`src/rtl/tmds_encoder_dc_pkg.sv`:
```
// tmds_encoder_dc_pkg: DVI 1.0 TMDS control tokens and shared helpers
package tmds_encoder_dc_pkg;

  localparam logic [9:0] TMDS_CTRL_00   = 10'b1101010100;
  localparam logic [9:0] TMDS_CTRL_01   = 10'b0010101011;
  localparam logic [9:0] TMDS_CTRL_10   = 10'b0101010100;
  localparam logic [9:0] TMDS_CTRL_11   = 10'b1010101011;
  localparam logic [9:0] TMDS_RESET_SYM = TMDS_CTRL_00;

  function automatic logic [3:0] popcount8(input logic [7:0] v);
    logic [3:0] n;
    n = 4'd0;
    for (int i = 0; i < 8; i++) n = n + {3'b000, v[i]};
    return n;
  endfunction

  function automatic logic [9:0] ctrl_token(input logic [1:0] c);
    return c == 2'b00 ? TMDS_CTRL_00 :
           c == 2'b01 ? TMDS_CTRL_01 :
           c == 2'b10 ? TMDS_CTRL_10 : TMDS_CTRL_11;
  endfunction

endpackage

```
`src/rtl/tmds_encoder_dc_qm_stage.sv`:
```
// tmds_qm_stage: transition-minimising first stage of the TMDS encoder
module tmds_qm_stage
  import tmds_encoder_dc_pkg::*;
(
  input  logic       clk,
  input  logic       rst_n,
  input  logic       de,
  input  logic [7:0] din,
  input  logic [1:0] ctrl,
  output logic [8:0] q_m,
  output logic       de_s1,
  output logic [1:0] ctrl_s1
);

  logic [3:0] n1d;
  logic       use_xnor;
  logic [8:0] q_m_c;

  // chain each data bit onto the previous code bit, XNOR when many ones
  function automatic logic [8:0] chain(input logic [7:0] d, input logic x);
    logic [8:0] q;
    q = 9'd0;
    q[0] = d[0];
    for (int i = 1; i < 8; i++) q[i] = x ? ~(q[i-1] ^ d[i]) : (q[i-1] ^ d[i]);
    q[8] = ~x;
    return q;
  endfunction

  // choose XOR/XNOR from the ones count of the pixel
  always_comb begin
    n1d      = popcount8(din);
    use_xnor = (n1d > 4'd4) | ((n1d == 4'd4) & ~din[0]);
    q_m_c    = chain(din, use_xnor);
  end

  // register the intermediate word alongside its de/ctrl qualifiers
  always_ff @(posedge clk or negedge rst_n) begin
    if (!rst_n) begin
      q_m     <= 9'd0;
      de_s1   <= 1'b0;
      ctrl_s1 <= 2'b00;
    end else begin
      q_m     <= q_m_c;
      de_s1   <= de;
      ctrl_s1 <= ctrl;
    end
  end

endmodule

```
`src/rtl/tmds_encoder_dc.sv`:
```
// tmds_encoder_dc: DVI TMDS channel encoder with running-disparity DC balance
module tmds_encoder_dc
  import tmds_encoder_dc_pkg::*;
(
  input  logic       clk,
  input  logic       rst_n,
  input  logic       de,
  input  logic [7:0] din,
  input  logic [1:0] ctrl,
  output logic [9:0] tdout
);

  logic [8:0]        q_m;
  logic              de_s1;
  logic [1:0]        ctrl_s1;
  logic [3:0]        n1q;
  logic signed [4:0] cnt;
  logic signed [4:0] cnt_nxt;
  logic signed [4:0] bal;
  logic signed [4:0] two_q8;
  logic signed [4:0] two_nq8;
  logic              case_a;
  logic              case_b;
  logic [9:0]        sym;

  tmds_qm_stage u_qm (
    .clk     (clk),
    .rst_n   (rst_n),
    .de      (de),
    .din     (din),
    .ctrl    (ctrl),
    .q_m     (q_m),
    .de_s1   (de_s1),
    .ctrl_s1 (ctrl_s1)
  );

  // pick inversion so the running disparity is pulled back toward zero
  always_comb begin
    n1q     = popcount8(q_m[7:0]);
    bal     = $signed({n1q, 1'b0} - 5'd8);
    two_q8  = $signed({3'b000, q_m[8], 1'b0});
    two_nq8 = $signed({3'b000, ~q_m[8], 1'b0});
    case_a  = (cnt == 5'sd0) | (bal == 5'sd0);
    case_b  = ((cnt > 5'sd0) & (bal > 5'sd0)) | ((cnt < 5'sd0) & (bal < 5'sd0));
    sym     = ctrl_token(ctrl_s1);
    cnt_nxt = 5'sd0;
    if (de_s1 && case_a) begin
      sym     = {~q_m[8], q_m[8], q_m[8] ? q_m[7:0] : ~q_m[7:0]};
      cnt_nxt = q_m[8] ? cnt + bal : cnt - bal;
    end else if (de_s1 && case_b) begin
      sym     = {1'b1, q_m[8], ~q_m[7:0]};
      cnt_nxt = cnt + two_q8 - bal;
    end else if (de_s1) begin
      sym     = {1'b0, q_m[8], q_m[7:0]};
      cnt_nxt = cnt - two_nq8 + bal;
    end
  end

  // output symbol and disparity counter; control periods clear the count
  always_ff @(posedge clk or negedge rst_n) begin
    if (!rst_n) begin
      tdout <= TMDS_RESET_SYM;
      cnt   <= 5'sd0;
    end else begin
      tdout <= sym;
      cnt   <= cnt_nxt;
    end
  end

endmodule

```
`config.mk`:
```
export PLATFORM = ihp-sg13g2
export DESIGN_NAME = tmds_encoder_dc
export DESIGN_NICKNAME = d
export VERILOG_FILES = /design/src/rtl/tmds_encoder_dc_pkg.sv /design/src/rtl/tmds_encoder_dc_qm_stage.sv /design/src/rtl/tmds_encoder_dc.sv
export SDC_FILE = /design/constraint.sdc
export NUM_CORES = 1
export LEC_CHECK = 0
export ABC_AREA = 1
export BUFFER_PORTS_ARGS = -buffer_cell sg13g2_buf_2
export CORE_MARGIN = 17
export CORE_UTILIZATION = 57
export CTS_BUF_LIST = sg13g2_buf_2
export DETAILED_ROUTE_END_ITERATION = 16
export PLACE_DENSITY = 0.81
export SLEW_MARGIN = 20
export SYNTH_ARGS = -nofsm -noshare
export SYNTH_HDL_FRONTEND = slang
export SYNTH_HIERARCHICAL = 1
export SYNTH_SLANG_ARGS = --single-unit
export TNS_END_PERCENT = 10
```
`constraint.sdc`:
```
create_clock -name clk -period 2.33 [get_ports clk]
set_input_delay 0.466 -clock clk [delete_from_list [all_inputs] [get_ports clk]]
set_output_delay 0.466 -clock clk [all_outputs]
set_load 0.02 [all_outputs]
```
`ihp-sg13g2_excerpts/config.mk`:
```
# Some lines of ihp-sg13g2/config.mk
# The design's config.mk overrides what is set with ?=.
export DONT_USE_CELLS += \
sg13g2_lgcp_1 \
sg13g2_sighold \
sg13g2_slgcp_1 \
sg13g2_dfrbp_2
export IO_PLACER_V ?= Metal2
export IO_PLACER_H ?= Metal3
export MIN_ROUTING_LAYER    ?= Metal2
export MAX_ROUTING_LAYER    ?= Metal5
```
`ihp-sg13g2_excerpts/tech.lef`:
```
# Some lines of ihp-sg13g2/lef/sg13g2_tech.lef
LAYER Metal2
  TYPE ROUTING ;
  DIRECTION VERTICAL ;
  PITCH 0.48 ;
  WIDTH 0.20 ;
END Metal2
LAYER Metal3
  TYPE ROUTING ;
  DIRECTION HORIZONTAL ;
  PITCH 0.42 ;
  WIDTH 0.20 ;
END Metal3
LAYER Metal4
  TYPE ROUTING ;
  DIRECTION VERTICAL ;
  PITCH 0.48 ;
  WIDTH 0.20 ;
END Metal4
LAYER Metal5
  TYPE ROUTING ;
  DIRECTION HORIZONTAL ;
  PITCH 0.42 ;
  WIDTH 0.20 ;
END Metal5
# Some lines of ihp-sg13g2/lef/sg13g2_stdcell.lef
SITE CoreSite
  CLASS CORE ;
  SIZE 0.48 BY 3.78 ;
END CoreSite
```
`ihp-sg13g2_excerpts/setRC.tcl`:
```
# Some lines of ihp-sg13g2/setRC.tcl
# Resistance in kohm and capacitance in pF, per um of wire. Final timing uses extracted values instead.
set_layer_rc -layer Metal2 -resistance 2.53519E-03 -capacitance 1.69121E-04
set_layer_rc -layer Metal3 -resistance 1.54329E-03 -capacitance 1.82832E-04
set_layer_rc -layer Metal4 -resistance 6.31424E-04 -capacitance 1.66454E-04
set_layer_rc -layer Metal5 -resistance 6.84051E-04 -capacitance 8.57431E-05
set_wire_rc -signal -resistance 2.07259E-03 -capacitance 1.73072E-04
set_wire_rc -clock -resistance 2.48603E-03 -capacitance 1.44812E-04
```
`ihp-sg13g2_excerpts/cells.lib`:
```
/* Parts of the Liberty data used for synthesis and timing (excerpt, values as in the source). It
   holds, for a selection of cell families, the type with the most total area after synthesis of the
   first run. It also covers part of the worst setup path after layout of the first run. Delay
   tables are given for some arcs of that path, cut to the rows and columns near its slews and
   loads. Where several tables fit an arc's edges, the slowest sets its delay; tables that set no
   delay on this path are left out. Other cells, attributes and tables are omitted. */
/* ihp-sg13g2/lib/sg13g2_stdcell_typ_1p20V_25C.lib */
library (sg13g2_stdcell_typ_1p20V_25C) {
  delay_model : table_lookup;
  capacitive_load_unit (1,pf);
  leakage_power_unit : "1pW";
  time_unit : "1ns";
  voltage_unit : "1V";
  nom_temperature : 25;
  nom_voltage : 1.2;
  operating_conditions (sg13g2_stdcell_typ_1p20V_25C) {
    process : 1;
    temperature : 25;
    voltage : 1.2;
  }
  lu_table_template (TIMING_DELAY_7x7ds1) {
    variable_1 : input_net_transition;
    variable_2 : total_output_net_capacitance;
  }
  cell (sg13g2_buf_8) {
    area : 23.5872;
    pin (X) {
      direction : "output";
      function : "A";
      timing () {
        related_pin : "A";
        timing_sense : positive_unate;
        timing_type : combinational;
        cell_fall (TIMING_DELAY_7x7ds1) {
          index_1 ("0.0966, 0.174");
          index_2 ("0.001, 0.1872, 0.312");
          values ( \
            "0.100198, 0.166951, 0.202729", \
            "0.124937, 0.193854, 0.229647" \
          );
        }
      }
    }
    pin (A) {
      direction : "input";
      capacitance : 0.00856578;
    }
  }
  cell (sg13g2_dfrbpq_1) {
    area : 48.9888;
    cell_leakage_power : 510.516;
    pin (Q) {
      direction : "output";
      function : "IQ";
    }
    pin (CLK) {
      direction : "input";
      capacitance : 0.00276968;
    }
    pin (D) {
      direction : "input";
      capacitance : 0.00141962;
    }
    pin (RESET_B) {
      direction : "input";
      capacitance : 0.00508666;
    }
    ff (IQ,IQN) {
      clear : "RESET_B'";
      clocked_on : "CLK";
      next_state : "D";
    }
  }
  cell (sg13g2_dfrbpq_2) {
    area : 50.8032;
    pin (Q) {
      direction : "output";
      function : "IQ";
      timing () {
        related_pin : "CLK";
        timing_sense : non_unate;
        timing_type : rising_edge;
        cell_rise (TIMING_DELAY_7x7ds1) {
          index_1 ("0.0186, 0.0966");
          index_2 ("0.001, 0.0468");
          values ( \
            "0.167479, 0.239245", \
            "0.205028, 0.276785" \
          );
        }
      }
    }
    pin (CLK) {
      direction : "input";
      capacitance : 0.00277906;
    }
    pin (D) {
      direction : "input";
      capacitance : 0.00142328;
    }
    pin (RESET_B) {
      direction : "input";
      capacitance : 0.00513072;
    }
    ff (IQ,IQN) {
      clear : "RESET_B'";
      clocked_on : "CLK";
      next_state : "D";
    }
  }
  cell (sg13g2_inv_4) {
    area : 10.8864;
    pin (Y) {
      direction : "output";
      function : "!(A)";
      timing () {
        related_pin : "A";
        timing_sense : negative_unate;
        timing_type : combinational;
        cell_fall (TIMING_DELAY_7x7ds1) {
          index_1 ("0.0186, 0.0966");
          index_2 ("0.001, 0.0936, 0.156");
          values ( \
            "0.0162646, 0.0721143, 0.106943", \
            "0.0319803, 0.117677, 0.155566" \
          );
        }
      }
    }
    pin (A) {
      direction : "input";
      capacitance : 0.0112211;
    }
  }
  cell (sg13g2_nand2_1) {
    area : 7.2576;
    cell_leakage_power : 81.2456;
    pin (Y) {
      direction : "output";
      function : "!(A*B)";
      timing () {
        related_pin : "A";
        timing_sense : negative_unate;
        timing_type : combinational;
        cell_fall (TIMING_DELAY_7x7ds1) {
          index_1 ("0.0186, 0.0966");
          index_2 ("0.001, 0.0234");
          values ( \
            "0.0301493, 0.124142", \
            "0.0529312, 0.165599" \
          );
        }
      }
    }
    pin (A) {
      direction : "input";
      capacitance : 0.00288593;
    }
    pin (B) {
      direction : "input";
      capacitance : 0.00297812;
    }
  }
  cell (sg13g2_o21ai_1) {
    area : 9.072;
    pin (Y) {
      direction : "output";
      function : "!((A1+A2)*B1)";
      timing () {
        related_pin : "B1";
        timing_sense : negative_unate;
        timing_type : combinational;
        when : "(!A1 * A2)";
        cell_fall (TIMING_DELAY_7x7ds1) {
          index_1 ("0.0186, 0.0966");
          index_2 ("0.001, 0.0234");
          values ( \
            "0.0305325, 0.125421", \
            "0.0513187, 0.164905" \
          );
        }
      }
    }
    pin (A1) {
      direction : "input";
      capacitance : 0.00337155;
    }
    pin (A2) {
      direction : "input";
      capacitance : 0.0033406;
    }
    pin (B1) {
      direction : "input";
      capacitance : 0.00320963;
    }
  }
  cell (sg13g2_or2_1) {
    area : 9.072;
    pin (X) {
      direction : "output";
      function : "(A+B)";
      timing () {
        related_pin : "B";
        timing_sense : positive_unate;
        timing_type : combinational;
        cell_rise (TIMING_DELAY_7x7ds1) {
          index_1 ("0.0186, 0.0966");
          index_2 ("0.001, 0.0234");
          values ( \
            "0.0521907, 0.117816", \
            "0.0863646, 0.152687" \
          );
        }
      }
    }
    pin (A) {
      direction : "input";
      capacitance : 0.00246875;
    }
    pin (B) {
      direction : "input";
      capacitance : 0.00229712;
    }
  }
  cell (sg13g2_xnor2_1) {
    area : 14.5152;
    cell_leakage_power : 194.767;
    pin (Y) {
      direction : "output";
      function : "!(A^B)";
    }
    pin (A) {
      direction : "input";
      capacitance : 0.00562179;
    }
    pin (B) {
      direction : "input";
      capacitance : 0.00508831;
    }
  }
}
```
The excerpt's cells in the synthesized netlist of the first run --
Instances and area:
- dfrbpq_1 | count 26, area 1273.7 um^2
- nand2_1 | count 72, area 522.5 um^2
- xnor2_1 | count 18, area 261.3 um^2
- o21ai_1 | count 20, area 181.4 um^2
- buf_8 | count 1, area 23.6 um^2
- inv_4 | count 2, area 21.8 um^2
- or2_1 | count 2, area 18.1 um^2
- types not in the excerpt (19) | count 164, area 1475.0 um^2
- total | count 305, area 3777.4 um^2

Worst setup path after layout of the first run, arc by arc --
Extracted parasitics: loads include the wires, and delays are computed at the effective capacitance, not at the whole load.
Start of the path: kind reg-to-reg, clock arrival at the launching flip-flop 0.1890 ns
Arc by arc:
- dfrbpq_2 | timing arc CLK -> Q, edge in and out rise -> rise, input wire delay 0.0000 ns, slew at the input 0.0618 ns, output load 0.0298 pF, arc delay 0.2332 ns
- inv_4 | timing arc A -> Y, edge in and out rise -> fall, input wire delay 0.0002 ns, slew at the input 0.0714 ns, output load 0.0108 pF, arc delay 0.0350 ns
- nand2_2 | timing arc B -> Y, edge in and out fall -> rise, input wire delay 0.0000 ns, slew at the input 0.0228 ns, output load 0.0070 pF, arc delay 0.0347 ns
- nand2_1 | timing arc A -> Y, edge in and out rise -> fall, input wire delay 0.0000 ns, slew at the input 0.0277 ns, output load 0.0035 pF, arc delay 0.0437 ns
- nand2_1 | timing arc A -> Y, edge in and out fall -> rise, input wire delay 0.0000 ns, slew at the input 0.0338 ns, output load 0.0080 pF, arc delay 0.0480 ns
- nand3_1 | timing arc B -> Y, edge in and out rise -> fall, input wire delay 0.0000 ns, slew at the input 0.0479 ns, output load 0.0110 pF, arc delay 0.1249 ns
- nand3_1 | timing arc B -> Y, edge in and out fall -> rise, input wire delay 0.0000 ns, slew at the input 0.1150 ns, output load 0.0080 pF, arc delay 0.0870 ns
- nand2_1 | timing arc B -> Y, edge in and out rise -> fall, input wire delay 0.0001 ns, slew at the input 0.0644 ns, output load 0.0066 pF, arc delay 0.0745 ns
- nand2_2 | timing arc A -> Y, edge in and out fall -> rise, input wire delay 0.0001 ns, slew at the input 0.0517 ns, output load 0.0137 pF, arc delay 0.0494 ns
- nand2_1 | timing arc A -> Y, edge in and out rise -> fall, input wire delay 0.0001 ns, slew at the input 0.0452 ns, output load 0.0035 pF, arc delay 0.0490 ns
- nand2_1 | timing arc A -> Y, edge in and out fall -> rise, input wire delay 0.0000 ns, slew at the input 0.0362 ns, output load 0.0075 pF, arc delay 0.0475 ns
- nand3_1 | timing arc B -> Y, edge in and out rise -> fall, input wire delay 0.0001 ns, slew at the input 0.0490 ns, output load 0.0157 pF, arc delay 0.1543 ns
- buf_1 | timing arc A -> X, edge in and out fall -> fall, input wire delay 0.0002 ns, slew at the input 0.1514 ns, output load 0.0055 pF, arc delay 0.1112 ns
- nand2_1 | timing arc B -> Y, edge in and out fall -> rise, input wire delay 0.0001 ns, slew at the input 0.0309 ns, output load 0.0156 pF, arc delay 0.0739 ns
- nand2_2 | timing arc B -> Y, edge in and out rise -> fall, input wire delay 0.0001 ns, slew at the input 0.0755 ns, output load 0.0158 pF, arc delay 0.0861 ns
- nand2_1 | timing arc A -> Y, edge in and out fall -> rise, input wire delay 0.0002 ns, slew at the input 0.0627 ns, output load 0.0079 pF, arc delay 0.0582 ns
- or2_1 | timing arc B -> X, edge in and out rise -> rise, input wire delay 0.0001 ns, slew at the input 0.0516 ns, output load 0.0088 pF, arc delay 0.0895 ns
- o21ai_1 | timing arc B1 -> Y, edge in and out rise -> fall, input wire delay 0.0001 ns, slew at the input 0.0455 ns, output load 0.0124 pF, arc delay 0.0894 ns
- nand2_2 | timing arc A -> Y, edge in and out fall -> rise, input wire delay 0.0001 ns, slew at the input 0.0952 ns, output load 0.0077 pF, arc delay 0.0517 ns
- nand2_2 | timing arc A -> Y, edge in and out rise -> fall, input wire delay 0.0001 ns, slew at the input 0.0397 ns, output load 0.0394 pF, arc delay 0.1223 ns
- buf_8 | timing arc A -> X, edge in and out fall -> fall, input wire delay 0.0005 ns, slew at the input 0.1298 ns, output load 0.0310 pF, arc delay 0.1216 ns
- buf_1 | timing arc A -> X, edge in and out fall -> fall, input wire delay 0.0005 ns, slew at the input 0.0305 ns, output load 0.0086 pF, arc delay 0.0765 ns
- o21ai_1 | timing arc A2 -> Y, edge in and out fall -> rise, input wire delay 0.0001 ns, slew at the input 0.0358 ns, output load 0.0039 pF, arc delay 0.0855 ns
- o21ai_1 | timing arc B1 -> Y, edge in and out rise -> fall, input wire delay 0.0000 ns, slew at the input 0.0757 ns, output load 0.0079 pF, arc delay 0.0793 ns
End of the path: data arrival time 2.2183 ns, data required time 2.4009 ns, path slack 0.1826 ns

==> results of run 1 <==
[state kept, by name (all words and copies together), names as in the netlist]
register	cells
u_qm/q_m	9
tdout	10
cnt	4
u_qm/de_s1	1
u_qm/ctrl_s1	2
[worst paths after layout]
kind                       slack [ps]             startpoint                        end
min in group asynchronous         490                  rst_n         tdout[3]$_DFF_PN0_
setup reg to reg                  180  u_qm/q_m[1]$_DFF_PN0_         tdout[0]$_DFF_PN0_
hold / removal                    330                ctrl[0]  u_qm/ctrl_s1[0]$_DFF_PN0_
max in group asynchronous        1350                  rst_n      u_qm/q_m[2]$_DFF_PN0_
hold reg to reg                   350  u_qm/q_m[4]$_DFF_PN0_         tdout[4]$_DFF_PN1_
setup / recovery                  180  u_qm/q_m[1]$_DFF_PN0_         tdout[0]$_DFF_PN0_
[metal layers]
metal	track usage, %	share of wire, %	vias up
Metal5	0	0	-
Metal4	0	3.3	0
Metal3	9.38	42	48
Metal2	16.1	54	813
Metal1	-	-	1078
[report_power, final]
part	total, µW	switching [µW]	internal [µW]
clock	133	86.8	45.8
sequential	888	63.8	824
combinational	1590	943	646
total	2610	1090	1520
[area by class of cell]
type,instances,area (µm²)
Fill cell,344,2270
Clock buffer,5,45.4
Timing Repair Buffer,46,394
Inverter,49,299
Multi-Input combinational cell,226,2140
Sequential cell,26,1280
Clock inverter,2,10.9
[logic make-up (layout without fill, tap and decap cells)]
logic type,after synthesis,after routing
DFF,26,26
xor gates and xnor gates,24,24
and+or+nand+nor,149,149
buffers and inverters,53,102
AOI/OAI and AO/OA,53,53
[synth_stat cells, types with 3 or more instances]
library cell / number
a21o_1: 4
a21oi_1: 21
a21oi_2: 3
a22oi_1: 4
and2_1: 3
dfrbpq_1: 26
inv_1: 41
inv_2: 5
nand2_1: 72
nand2_2: 23
nand2b_1: 6
nand3_1: 30
nor2_1: 10
o21ai_1: 20
xnor2_1: 18
xor2_1: 6
[per-stage QoR]
step	setup TNS [ps]	hold WS [ps]	instances	worst slack, ps	instance area [µm²]
after detailed placement	0	333	334	88.0	3990
after CTS	0	323	341	68.0	4050
after floorplan	0	303	305	367	3780
after global routing	-48.5	301	354	-21.6	4170
final	0	334	354	183	4170
after global placement	0	335	334	191	3990
[repair_timing]
action | CTS | global route
setup endpoints to repair | 0 | 12
hold endpoints to repair | 0 | 0
setup buffers | 0 | 13
gates resized for setup | 0 | 7
==> impl_results.md, run 1 <==
- Status: completed
- WL/cell: ~17 µm
- Worst Path Max Fanout: 8
- DRT Metal2 WL: 3260 µm
- Fin nets: 367
- Starting DRC count in detailed routing: 89
- Synth area leaders: dfrbpq_1 (34%), nand2_1 (14%), nand3_1 (7.2%), xnor2_1 (6.9%), nand2_2 (6.6%)
- Leak: 0.165 µW
- Final Setup Violations: 0
- Yosys cell types: 26
- Total power: between 2000 and 3000 µW
- Synthesized area: 3780 µm²
- Hold_buf cts: 0
- CTS sink cnt: 26
- Via count: 1939
- Hold-critical path depth: 1
- CP max stage delay: 230 ps
- Root Buffer: buf_2
- Initial core utilization: 58.7%
- Required time worst endpoint: 2400 ps
- Most frequent cells in the layout: nand2_1 (70), inv_1 (43), nand3_1 (30)
- Reg clk slew, reported paths: 80 ps
- Worst rel slew slack: 91.0%
- Main combinational cell family by area after synthesis: simple AND/OR/NAND/NOR gates
- Worst Setup Start Kind: register
- Max-cap viol count: 0
- Post-synthesis compound-gate area fraction: 13.9%
- Placer Congestion: 0.486
- Fin crit share: between 90 and 100%
- PwrDens: 626 nW/µm²
- Mapped Nets: 318
- # port buffers: 22
- Vias in the first global route: 1810
- Clk_skew: approximately 18 ps
- Mean post-synth cell area: 12.4 µm²
- Synth top area share: between 30% and 40%
- Top delay family on crit path: simple AND/OR/NAND/NOR gates
- Tapcells: 0
- Largest net degree at the start of global routing: 9
- Die Ht: 115 µm
- Commonest non-fill, non-tap cell in the layout: nand2_1
- # IOs: 23
- Seq/Total Area, Yosys: 33.7%
- Cells after synthesis: 305
- Synthesized flop and latch total: 26
- CP Data Arrival Time: 2220 ps
- CP Class: register to register
- WL Metal4: 200 µm
- Worst-margin pin slew: about 230 ps
- # DRC: 0
- Die Span X: ~120 µm
- Share of cells above drive strength 1: about a fifth
- Most frequent CP cell: nand2_1
- H-tree Lvls: 2
- Final hold viol count: 0
- Synth Flop Type: dfrbpq_1
- Crit path cell chain: inv_4 -> nand2_2 -> nand2_1 -> nand2_1 -> nand3_1 -> nand3_1 -> nand2_1 -> nand2_2 -> nand2_1 -> nand2_1 -> nand3_1 -> buf_1 -> nand2_1 -> nand2_2 -> nand2_1 -> or2_1 -> o21ai_1 -> nand2_2 -> nand2_2 -> buf_8 -> buf_1 -> o21ai_1 -> o21ai_1
- CTS Buffer Depth: 2
- Xor/xnor share of the synthesized area: 9.22%
- Synth area leader: dfrbpq_1
- WP buf/inv: 4
- Worst Reg-to-Reg Cells: 23
- Router iterations before antenna repair: 4
- Fin. max-slew vios: 0
- GRT Overall Usage: between 6 and 7%
- Vias per std cell: 5.48
- Num CTS Buffers: 5
- YS warnings: 4
- Stages on the worst setup path: 23
- First-pass GRT wire length: slightly below 10000 µm
- # diodes: 0
- Die Footprint: 13300 µm²
- Post-route minimum period: roughly 2100 ps
- Metal3 WL: 2520 µm
- Worst setup EP type: register
- TritonCTS clock tree: done
- Row cnt: 21
- Latest clock arrival within the worst-skew pair: 210 ps
- Drt total wl: around 6000 µm
- Antenna-violating nets left: 0
- Total grt overflow: 0
- Peak Freq: 0.466 GHz
- Max VDD drop: approximately 0.0073 V
- Simple-Gate Fraction of Synth Area: 33.0%
- Initial antenna violation count: 0
- Core Area: 6440 µm²
- Fin util: 64.8%
- HP Class: input pin to register
- Post-synthesis mux area share: 0%
- Area grow syn2layout: 10.4%
- Critical-path top delay cell: dfrbpq_2
- HPWL Detailed: 4830 µm
- Max-fanout violation count: 0
No activity file was read; power rests on OpenSTA's default activity.
==> run 2, diff against run 1 <==
--- a/config.mk
+++ b/config.mk
@@ -6,12 +6,12 @@
 export NUM_CORES = 1
 export LEC_CHECK = 0
 export ABC_AREA = 1
-export BUFFER_PORTS_ARGS = -buffer_cell sg13g2_buf_2
 export CORE_MARGIN = 17
 export CORE_UTILIZATION = 57
 export CTS_BUF_LIST = sg13g2_buf_2
 export DETAILED_ROUTE_END_ITERATION = 16
-export PLACE_DENSITY = 0.81
+export DONT_BUFFER_PORTS = 1
+export PLACE_DENSITY = 0.77
 export SLEW_MARGIN = 20
 export SYNTH_ARGS = -nofsm -noshare
 export SYNTH_HDL_FRONTEND = slang
==> impl_results.md, run 2 (synthesized netlist as in run 1, its figures left out) <==
- Worst-margin pin slew: ~230 ps
- Placed instance area: 3770 µm²
- Row cnt: 21
- Initial core utilization: 58.7%
- WL/cell: between 15 and 20 µm
- HPWL Detailed: between 4000 and 5000 µm
- Largest register FFs: 10
- CTS Buffer Depth: 2
- Worst Setup Start Kind: register
- Fin util: 59.9%
- Max-fanout violation count: 0
- Final Instance Area: between 3000 and 4000 µm²
- CTS sink cnt: 26
- First-pass GRT wire length: 9530 µm
- Worst slack, placed: 74.0 ps
- Vias per std cell: 5.61
- RR Endpoint: tdout[7]$_DFF_PN0_
- Largest regs: tdout x10, u_qm/q_m x9, cnt x4
- CP Class: register to register
- Root Buffer: buf_2
- Most frequent CP cell: nand2_2
- Reg with most FFs: tdout
- TritonCTS clock tree: done
- Worst Reg-to-Reg Cells: 22
- Fin nets: 333
- Die Span X: 115 µm
- # diodes: 0
- Worst setup EP type: register
- Antenna-violating nets left: 0
- Hold Path End: u_qm/ctrl_s1[0]$_DFF_PN0_
- Tapcells: 0
- Vias in the first global route: 1735
- TNS Setup: 0 ps
- Min-delay src: ctrl[0]
- Drt total wl: ~5600 µm
- Share of cells above drive strength 1: between 10 and 15%
- Required time worst endpoint: 2420 ps
- # port buffers: 0
- Commonest non-fill, non-tap cell in the layout: nand2_1
- Latest clock arrival within the worst-skew pair: 220 ps
- H-tree Lvls: 2
- Area grow syn2layout: 2.11%
- Crit path cell chain: inv_4 -> nand2_2 -> nand3_1 -> nand2_1 -> nand2_2 -> nand2_1 -> nand2_2 -> nand2_1 -> nand2_2 -> a21oi_1 -> xor2_1 -> nand2_2 -> nand2_2 -> nand2_2 -> or2_1 -> o21ai_1 -> nand2_2 -> nand2_2 -> buf_1 -> a21oi_1 -> o21ai_1 -> o21ai_1
- CP max stage delay: 230 ps
- Initial antenna violation count: 0
- Reg2reg setup slack: 180 ps
- Worst rel slew slack: slightly above 90%
- Fin worst setup slack: 181 ps
- Reg2reg start: u_qm/q_m[1]$_DFF_PN0_
- Final Setup Violations: 0
- CP Data Arrival Time: between 2000 and 2500 ps
- Router iterations before antenna repair: 4
- Max-cap viol count: 0
- Status: completed
- Starting DRC count in detailed routing: 107
- Critical-path top delay cell: dfrbpq_2
- Peak Freq: 0.465 GHz
- WP buf/inv: 2
- Largest net degree at the start of global routing: 27
- Placer Congestion: 0.489
- Total grt overflow: 0
- Hold-critical path depth: 0
- Most frequent cells in the layout: nand2_1 (71), inv_1 (43), nand3_1 (30)
- Reg clk slew, reported paths: 80 ps
- Via count: roughly 1800
- # DRC: 0
- Die Footprint: 13300 µm²
- Top delay family on crit path: simple AND/OR/NAND/NOR gates
- GRT Overall Usage: 5.98%
- Worst Path Max Fanout: 5
- # IOs: 23
- Fin crit share: 92.2%
- Num CTS Buffers: 5
- Clk_skew: 16.8 ps
- Post-route minimum period: 2150 ps
- HP Class: input pin to register
- Final hold viol count: 0
- Core Area: 6440 µm²
- Die Ht: 115 µm
- Fin. max-slew vios: 0
-- run 2: how the worst max path moves through the flow --
stage / start / to / slack (ps) / cells after the start
2_1_floorplan: u_qm/q_m[1]$_DFF_PN0_ / tdout[6]$_DFF_PN1_ / 370 / 20
3_3_place_gp: u_qm/q_m[1]$_DFF_PN0_ / tdout[3]$_DFF_PN0_ / 160 / 21
3_5_place_dp: u_qm/q_m[1]$_DFF_PN0_ / tdout[3]$_DFF_PN0_ / 70 / 19
4_1_cts: u_qm/q_m[1]$_DFF_PN0_ / tdout[3]$_DFF_PN0_ / 60 / 19
5_1_grt: u_qm/q_m[1]$_DFF_PN0_ / cnt[4]$_DFF_PN0_ / -20 / 25
6_report: u_qm/q_m[1]$_DFF_PN0_ / tdout[7]$_DFF_PN0_ / 180 / 22
-- run 2: final cells by class --
class | instances | area [µm²]
inverters | 49 | 299
clock buffers | 5 | 45.4
fillers | 375 | 2580
repair buffers | 12 | 96.2
flip-flops and latches | 26 | 1280
clock inverters | 2 | 10.9
multi-input cells | 226 | 2130
-- run 2: layer usage --
layer | routed length [µm] | track usage (%) | up-vias | part of all wire (%)
Metal1 | - | - | 1014 | -
Metal5 | 0 | 0 | - | 0
Metal3 | 2400 | 9.15 | 30 | 43
Metal4 | 199 | 0.0353 | 0 | 3.6
Metal2 | 3010 | 15.6 | 750 | 54
-- run 2: what timing repair did --
action                     in CTS  in global routing
hold buffers                    0                  0
setup endpoints to repair       0                 12
resized for setup               0                  5
setup buffers                   0                  2
-- run 2: metrics by stage --
stage | std cells | hold WS, ps
2_1_floorplan | 305 | 303
3_3_place_gp | 311 | 334
3_5_place_dp | 311 | 336
4_1_cts | 318 | 254
5_1_grt | 320 | 227
6_report | 320 | 261
Power of run 2 is left out: the tool's default activity adds up to more than one toggle a clock period on the data nets, which glitch-free logic cannot reach.
==> run 3, diff against run 2 <==
--- a/config.mk
+++ b/config.mk
@@ -5,13 +5,13 @@
 export SDC_FILE = /design/constraint.sdc
 export NUM_CORES = 1
 export LEC_CHECK = 0
-export ABC_AREA = 1
 export CORE_MARGIN = 17
 export CORE_UTILIZATION = 57
 export CTS_BUF_LIST = sg13g2_buf_2
 export DETAILED_ROUTE_END_ITERATION = 16
 export DONT_BUFFER_PORTS = 1
 export PLACE_DENSITY = 0.77
+export SETUP_SLACK_MARGIN = 0.2
 export SLEW_MARGIN = 20
 export SYNTH_ARGS = -nofsm -noshare
 export SYNTH_HDL_FRONTEND = slang
==> impl_results.md, run 3 <==
- Status: completed
- HPWL Detailed: about 5700 µm
- Yosys cell types: 38
- Vias per std cell: 6.69
- CTS sink cnt: 26
- Share of cells above drive strength 1: 9.34%
- Latest clock arrival within the worst-skew pair: 200 ps
- H-tree Lvls: 2
- WL/cell: between 20 and 25 µm
- Commonest non-fill, non-tap cell in the layout: nand2_1
- Drt total wl: roughly 7400 µm
- Worst setup EP type: register
- Synthesized area: 4290 µm²
- YS warnings: 4
- Reg clk slew, reported paths: 70 ps
- Fin crit share: 92.8%
- Core Area: 7190 µm²
- CP Class: register to register
- Fin nets: 345
- # port buffers: 0
- Synth area leaders: dfrbpq_1 (30%), xnor2_1 (9.8%), nand2_1 (5.6%), mux2_1 (5.5%), a21oi_1 (4.9%)
- Vias in the first global route: 1977
- Placer Congestion: about 0.50
- Area grow syn2layout: 3.22%
- Initial core utilization: 59.7%
- Mapped Nets: 313
- # fillers: slightly below 400
- Largest net degree at the start of global routing: 27
- Worst Path Max Fanout: 8
- Die Span X: between 100 and 150 µm
- Num CTS Buffers: 5
- Max-fanout violation count: 0
- Seq/Total Area, Yosys: just under 30%
- Die Ht: roughly 120 µm
- Mean post-synth cell area: roughly 14 µm²
- HP Class: input pin to register
- Antenna-violating nets left: 0
- Final Setup Violations: 0
- RSZ-0062 raised after global routing: true
- CTS Buffer Depth: 2
- Peak Freq: 0.462 GHz
- # diodes: 0
- Required time worst endpoint: 2410 ps
- Synth cell count leaders: nand2_1 (33), xnor2_1 (29), dfrbpq_1 (26)
- First-pass GRT wire length: 11600 µm
- Worst rel slew slack: 89.4%
- Initial antenna violation count: 0
- Reg with most FFs: tdout
- # IOs: 23
- Worst Setup Start Kind: register
- Largest register FFs: 10
- TritonCTS clock tree: done
- Via count: 2222
- Final hold viol count: 0
- Starting DRC count in detailed routing: 209
- GRT Overall Usage: 6.76%
- Hold_buf cts: 0
- Post-route minimum period: about 2200 ps
- Worst-margin pin slew: 267 ps
- Synth area leader: dfrbpq_1
- Cells after synthesis: 300
- Count leader, synth: nand2_1
- Clk_skew: 8.71 ps
- Router iterations before antenna repair: 4
- TNS Setup: 0 ps
- Fin. max-slew vios: 0
- Synth top area share: 29.7%
- Max-cap viol count: 0
- # DRC: 0
- Synthesized flop and latch total: 26
- Synth Flop Type: dfrbpq_1
- Largest regs: tdout x10, u_qm/q_m x9, cnt x4
- Die Footprint: 14600 µm²
- Row cnt: 22
- Tapcells: 0
- Root Buffer: buf_2
- Most frequent cells in the layout: nand2_1 (33), xnor2_1 (29), buf_1 (29)
- CP Data Arrival Time: 2240 ps
- Total grt overflow: 0
[run 3: cell types whose count changed after synthesis, moves of 7 or more]
cell	before	now
nand2_1	72	33
xnor2_1	18	29
nand3_1	30	6
nand2_2	23	1
nor4_1	0	11
inv_1	41	20
nor3_1	1	8
mux2_1	0	13
nor2_1	10	21
[run 3: cells by family after synthesis]
| family | share of synthesized area, % |
|---|---|
| and+or+nand+nor | 26.5 |
| AOI/OAI and AO/OA | 16.2 |
| xor gates and xnor gates | 12.5 |
| buffers and inverters | 7.75 |
| DFF | 29.7 |
| muxes | 7.36 |
[run 3: per-stage QoR]
stage	cells	setup slack (ps)	utilization [%]	hold WS, ps	area, µm²
floorplan	300	304	-	320	4290
global placement	301	161	57.6	339	4140
detailed placement	301	123	57.6	351	4140
CTS	315	209	59.3	284	4260
global route	332	68.2	61.6	262	4430
finish	332	167	61.6	287	4430
[run 3: path summary, 6_finish.rpt]
| kind | startpoint | to | slack, ps | depth (start not counted) |
|---|---|---|---|---|
| worst max-delay path | u_qm/q_m[6]$_DFF_PN0_ | tdout[2]$_DFF_PN1_ | 170 | 15 |
| worst min register to register | u_qm/q_m[6]$_DFF_PN0_ | tdout[6]$_DFF_PN1_ | 360 | 2 |
| worst min-delay path | ctrl[1] | u_qm/ctrl_s1[1]$_DFF_PN0_ | 290 | 0 |
| min in group asynchronous | rst_n | tdout[3]$_DFF_PN0_ | 360 | 0 |
| max in group asynchronous | rst_n | cnt[3]$_DFF_PN0_ | 1940 | 0 |
| worst max register to register | u_qm/q_m[6]$_DFF_PN0_ | tdout[2]$_DFF_PN1_ | 170 | 15 |
[run 3: cell type report]
cell class                 instances  area [µm²]  share of cell area [%]
clock buffer                       5        45.4                    1.03
multi-input combinational        245        2710                    61.3
inverter                          20         109                    2.46
timing repair buffer              34         267                    6.03
clock inverter                     2        10.9                   0.246
sequential                        26        1280                    28.9
[run 3: routing by layer]
metal,global-route usage (%),routed length (µm),up-vias
Metal5,0,0,-
Metal1,-,-,1132
Metal2,19.4,4170,993
Metal4,0,572,0
Metal3,8.92,2680,97
[run 3: timing repair]
| item | CTS | global route |
|---|---|---|
| setup endpoints to repair | 8 | 13 |
| hold endpoints to repair | 0 | 0 |
| setup buffers | 7 | 17 |
| resized for setup | 5 | 7 |
| pin swaps | 4 | 14 |
[run 3: critical path, stage by stage (launching register included)]
cell and delay [ps]:
dfrbpq_2 230, xnor2_1 140, xor2_1 150, buf_4 140
buf_1 80, mux2_1 180, a221oi_1 190, buf_1 120
a21oi_2 50, a22oi_1 180, buf_1 130, buf_1 80
and3_1 130, a21oi_2 60, mux2_1 160, nand2_2 40
Power of run 3 is left out for the same reason.
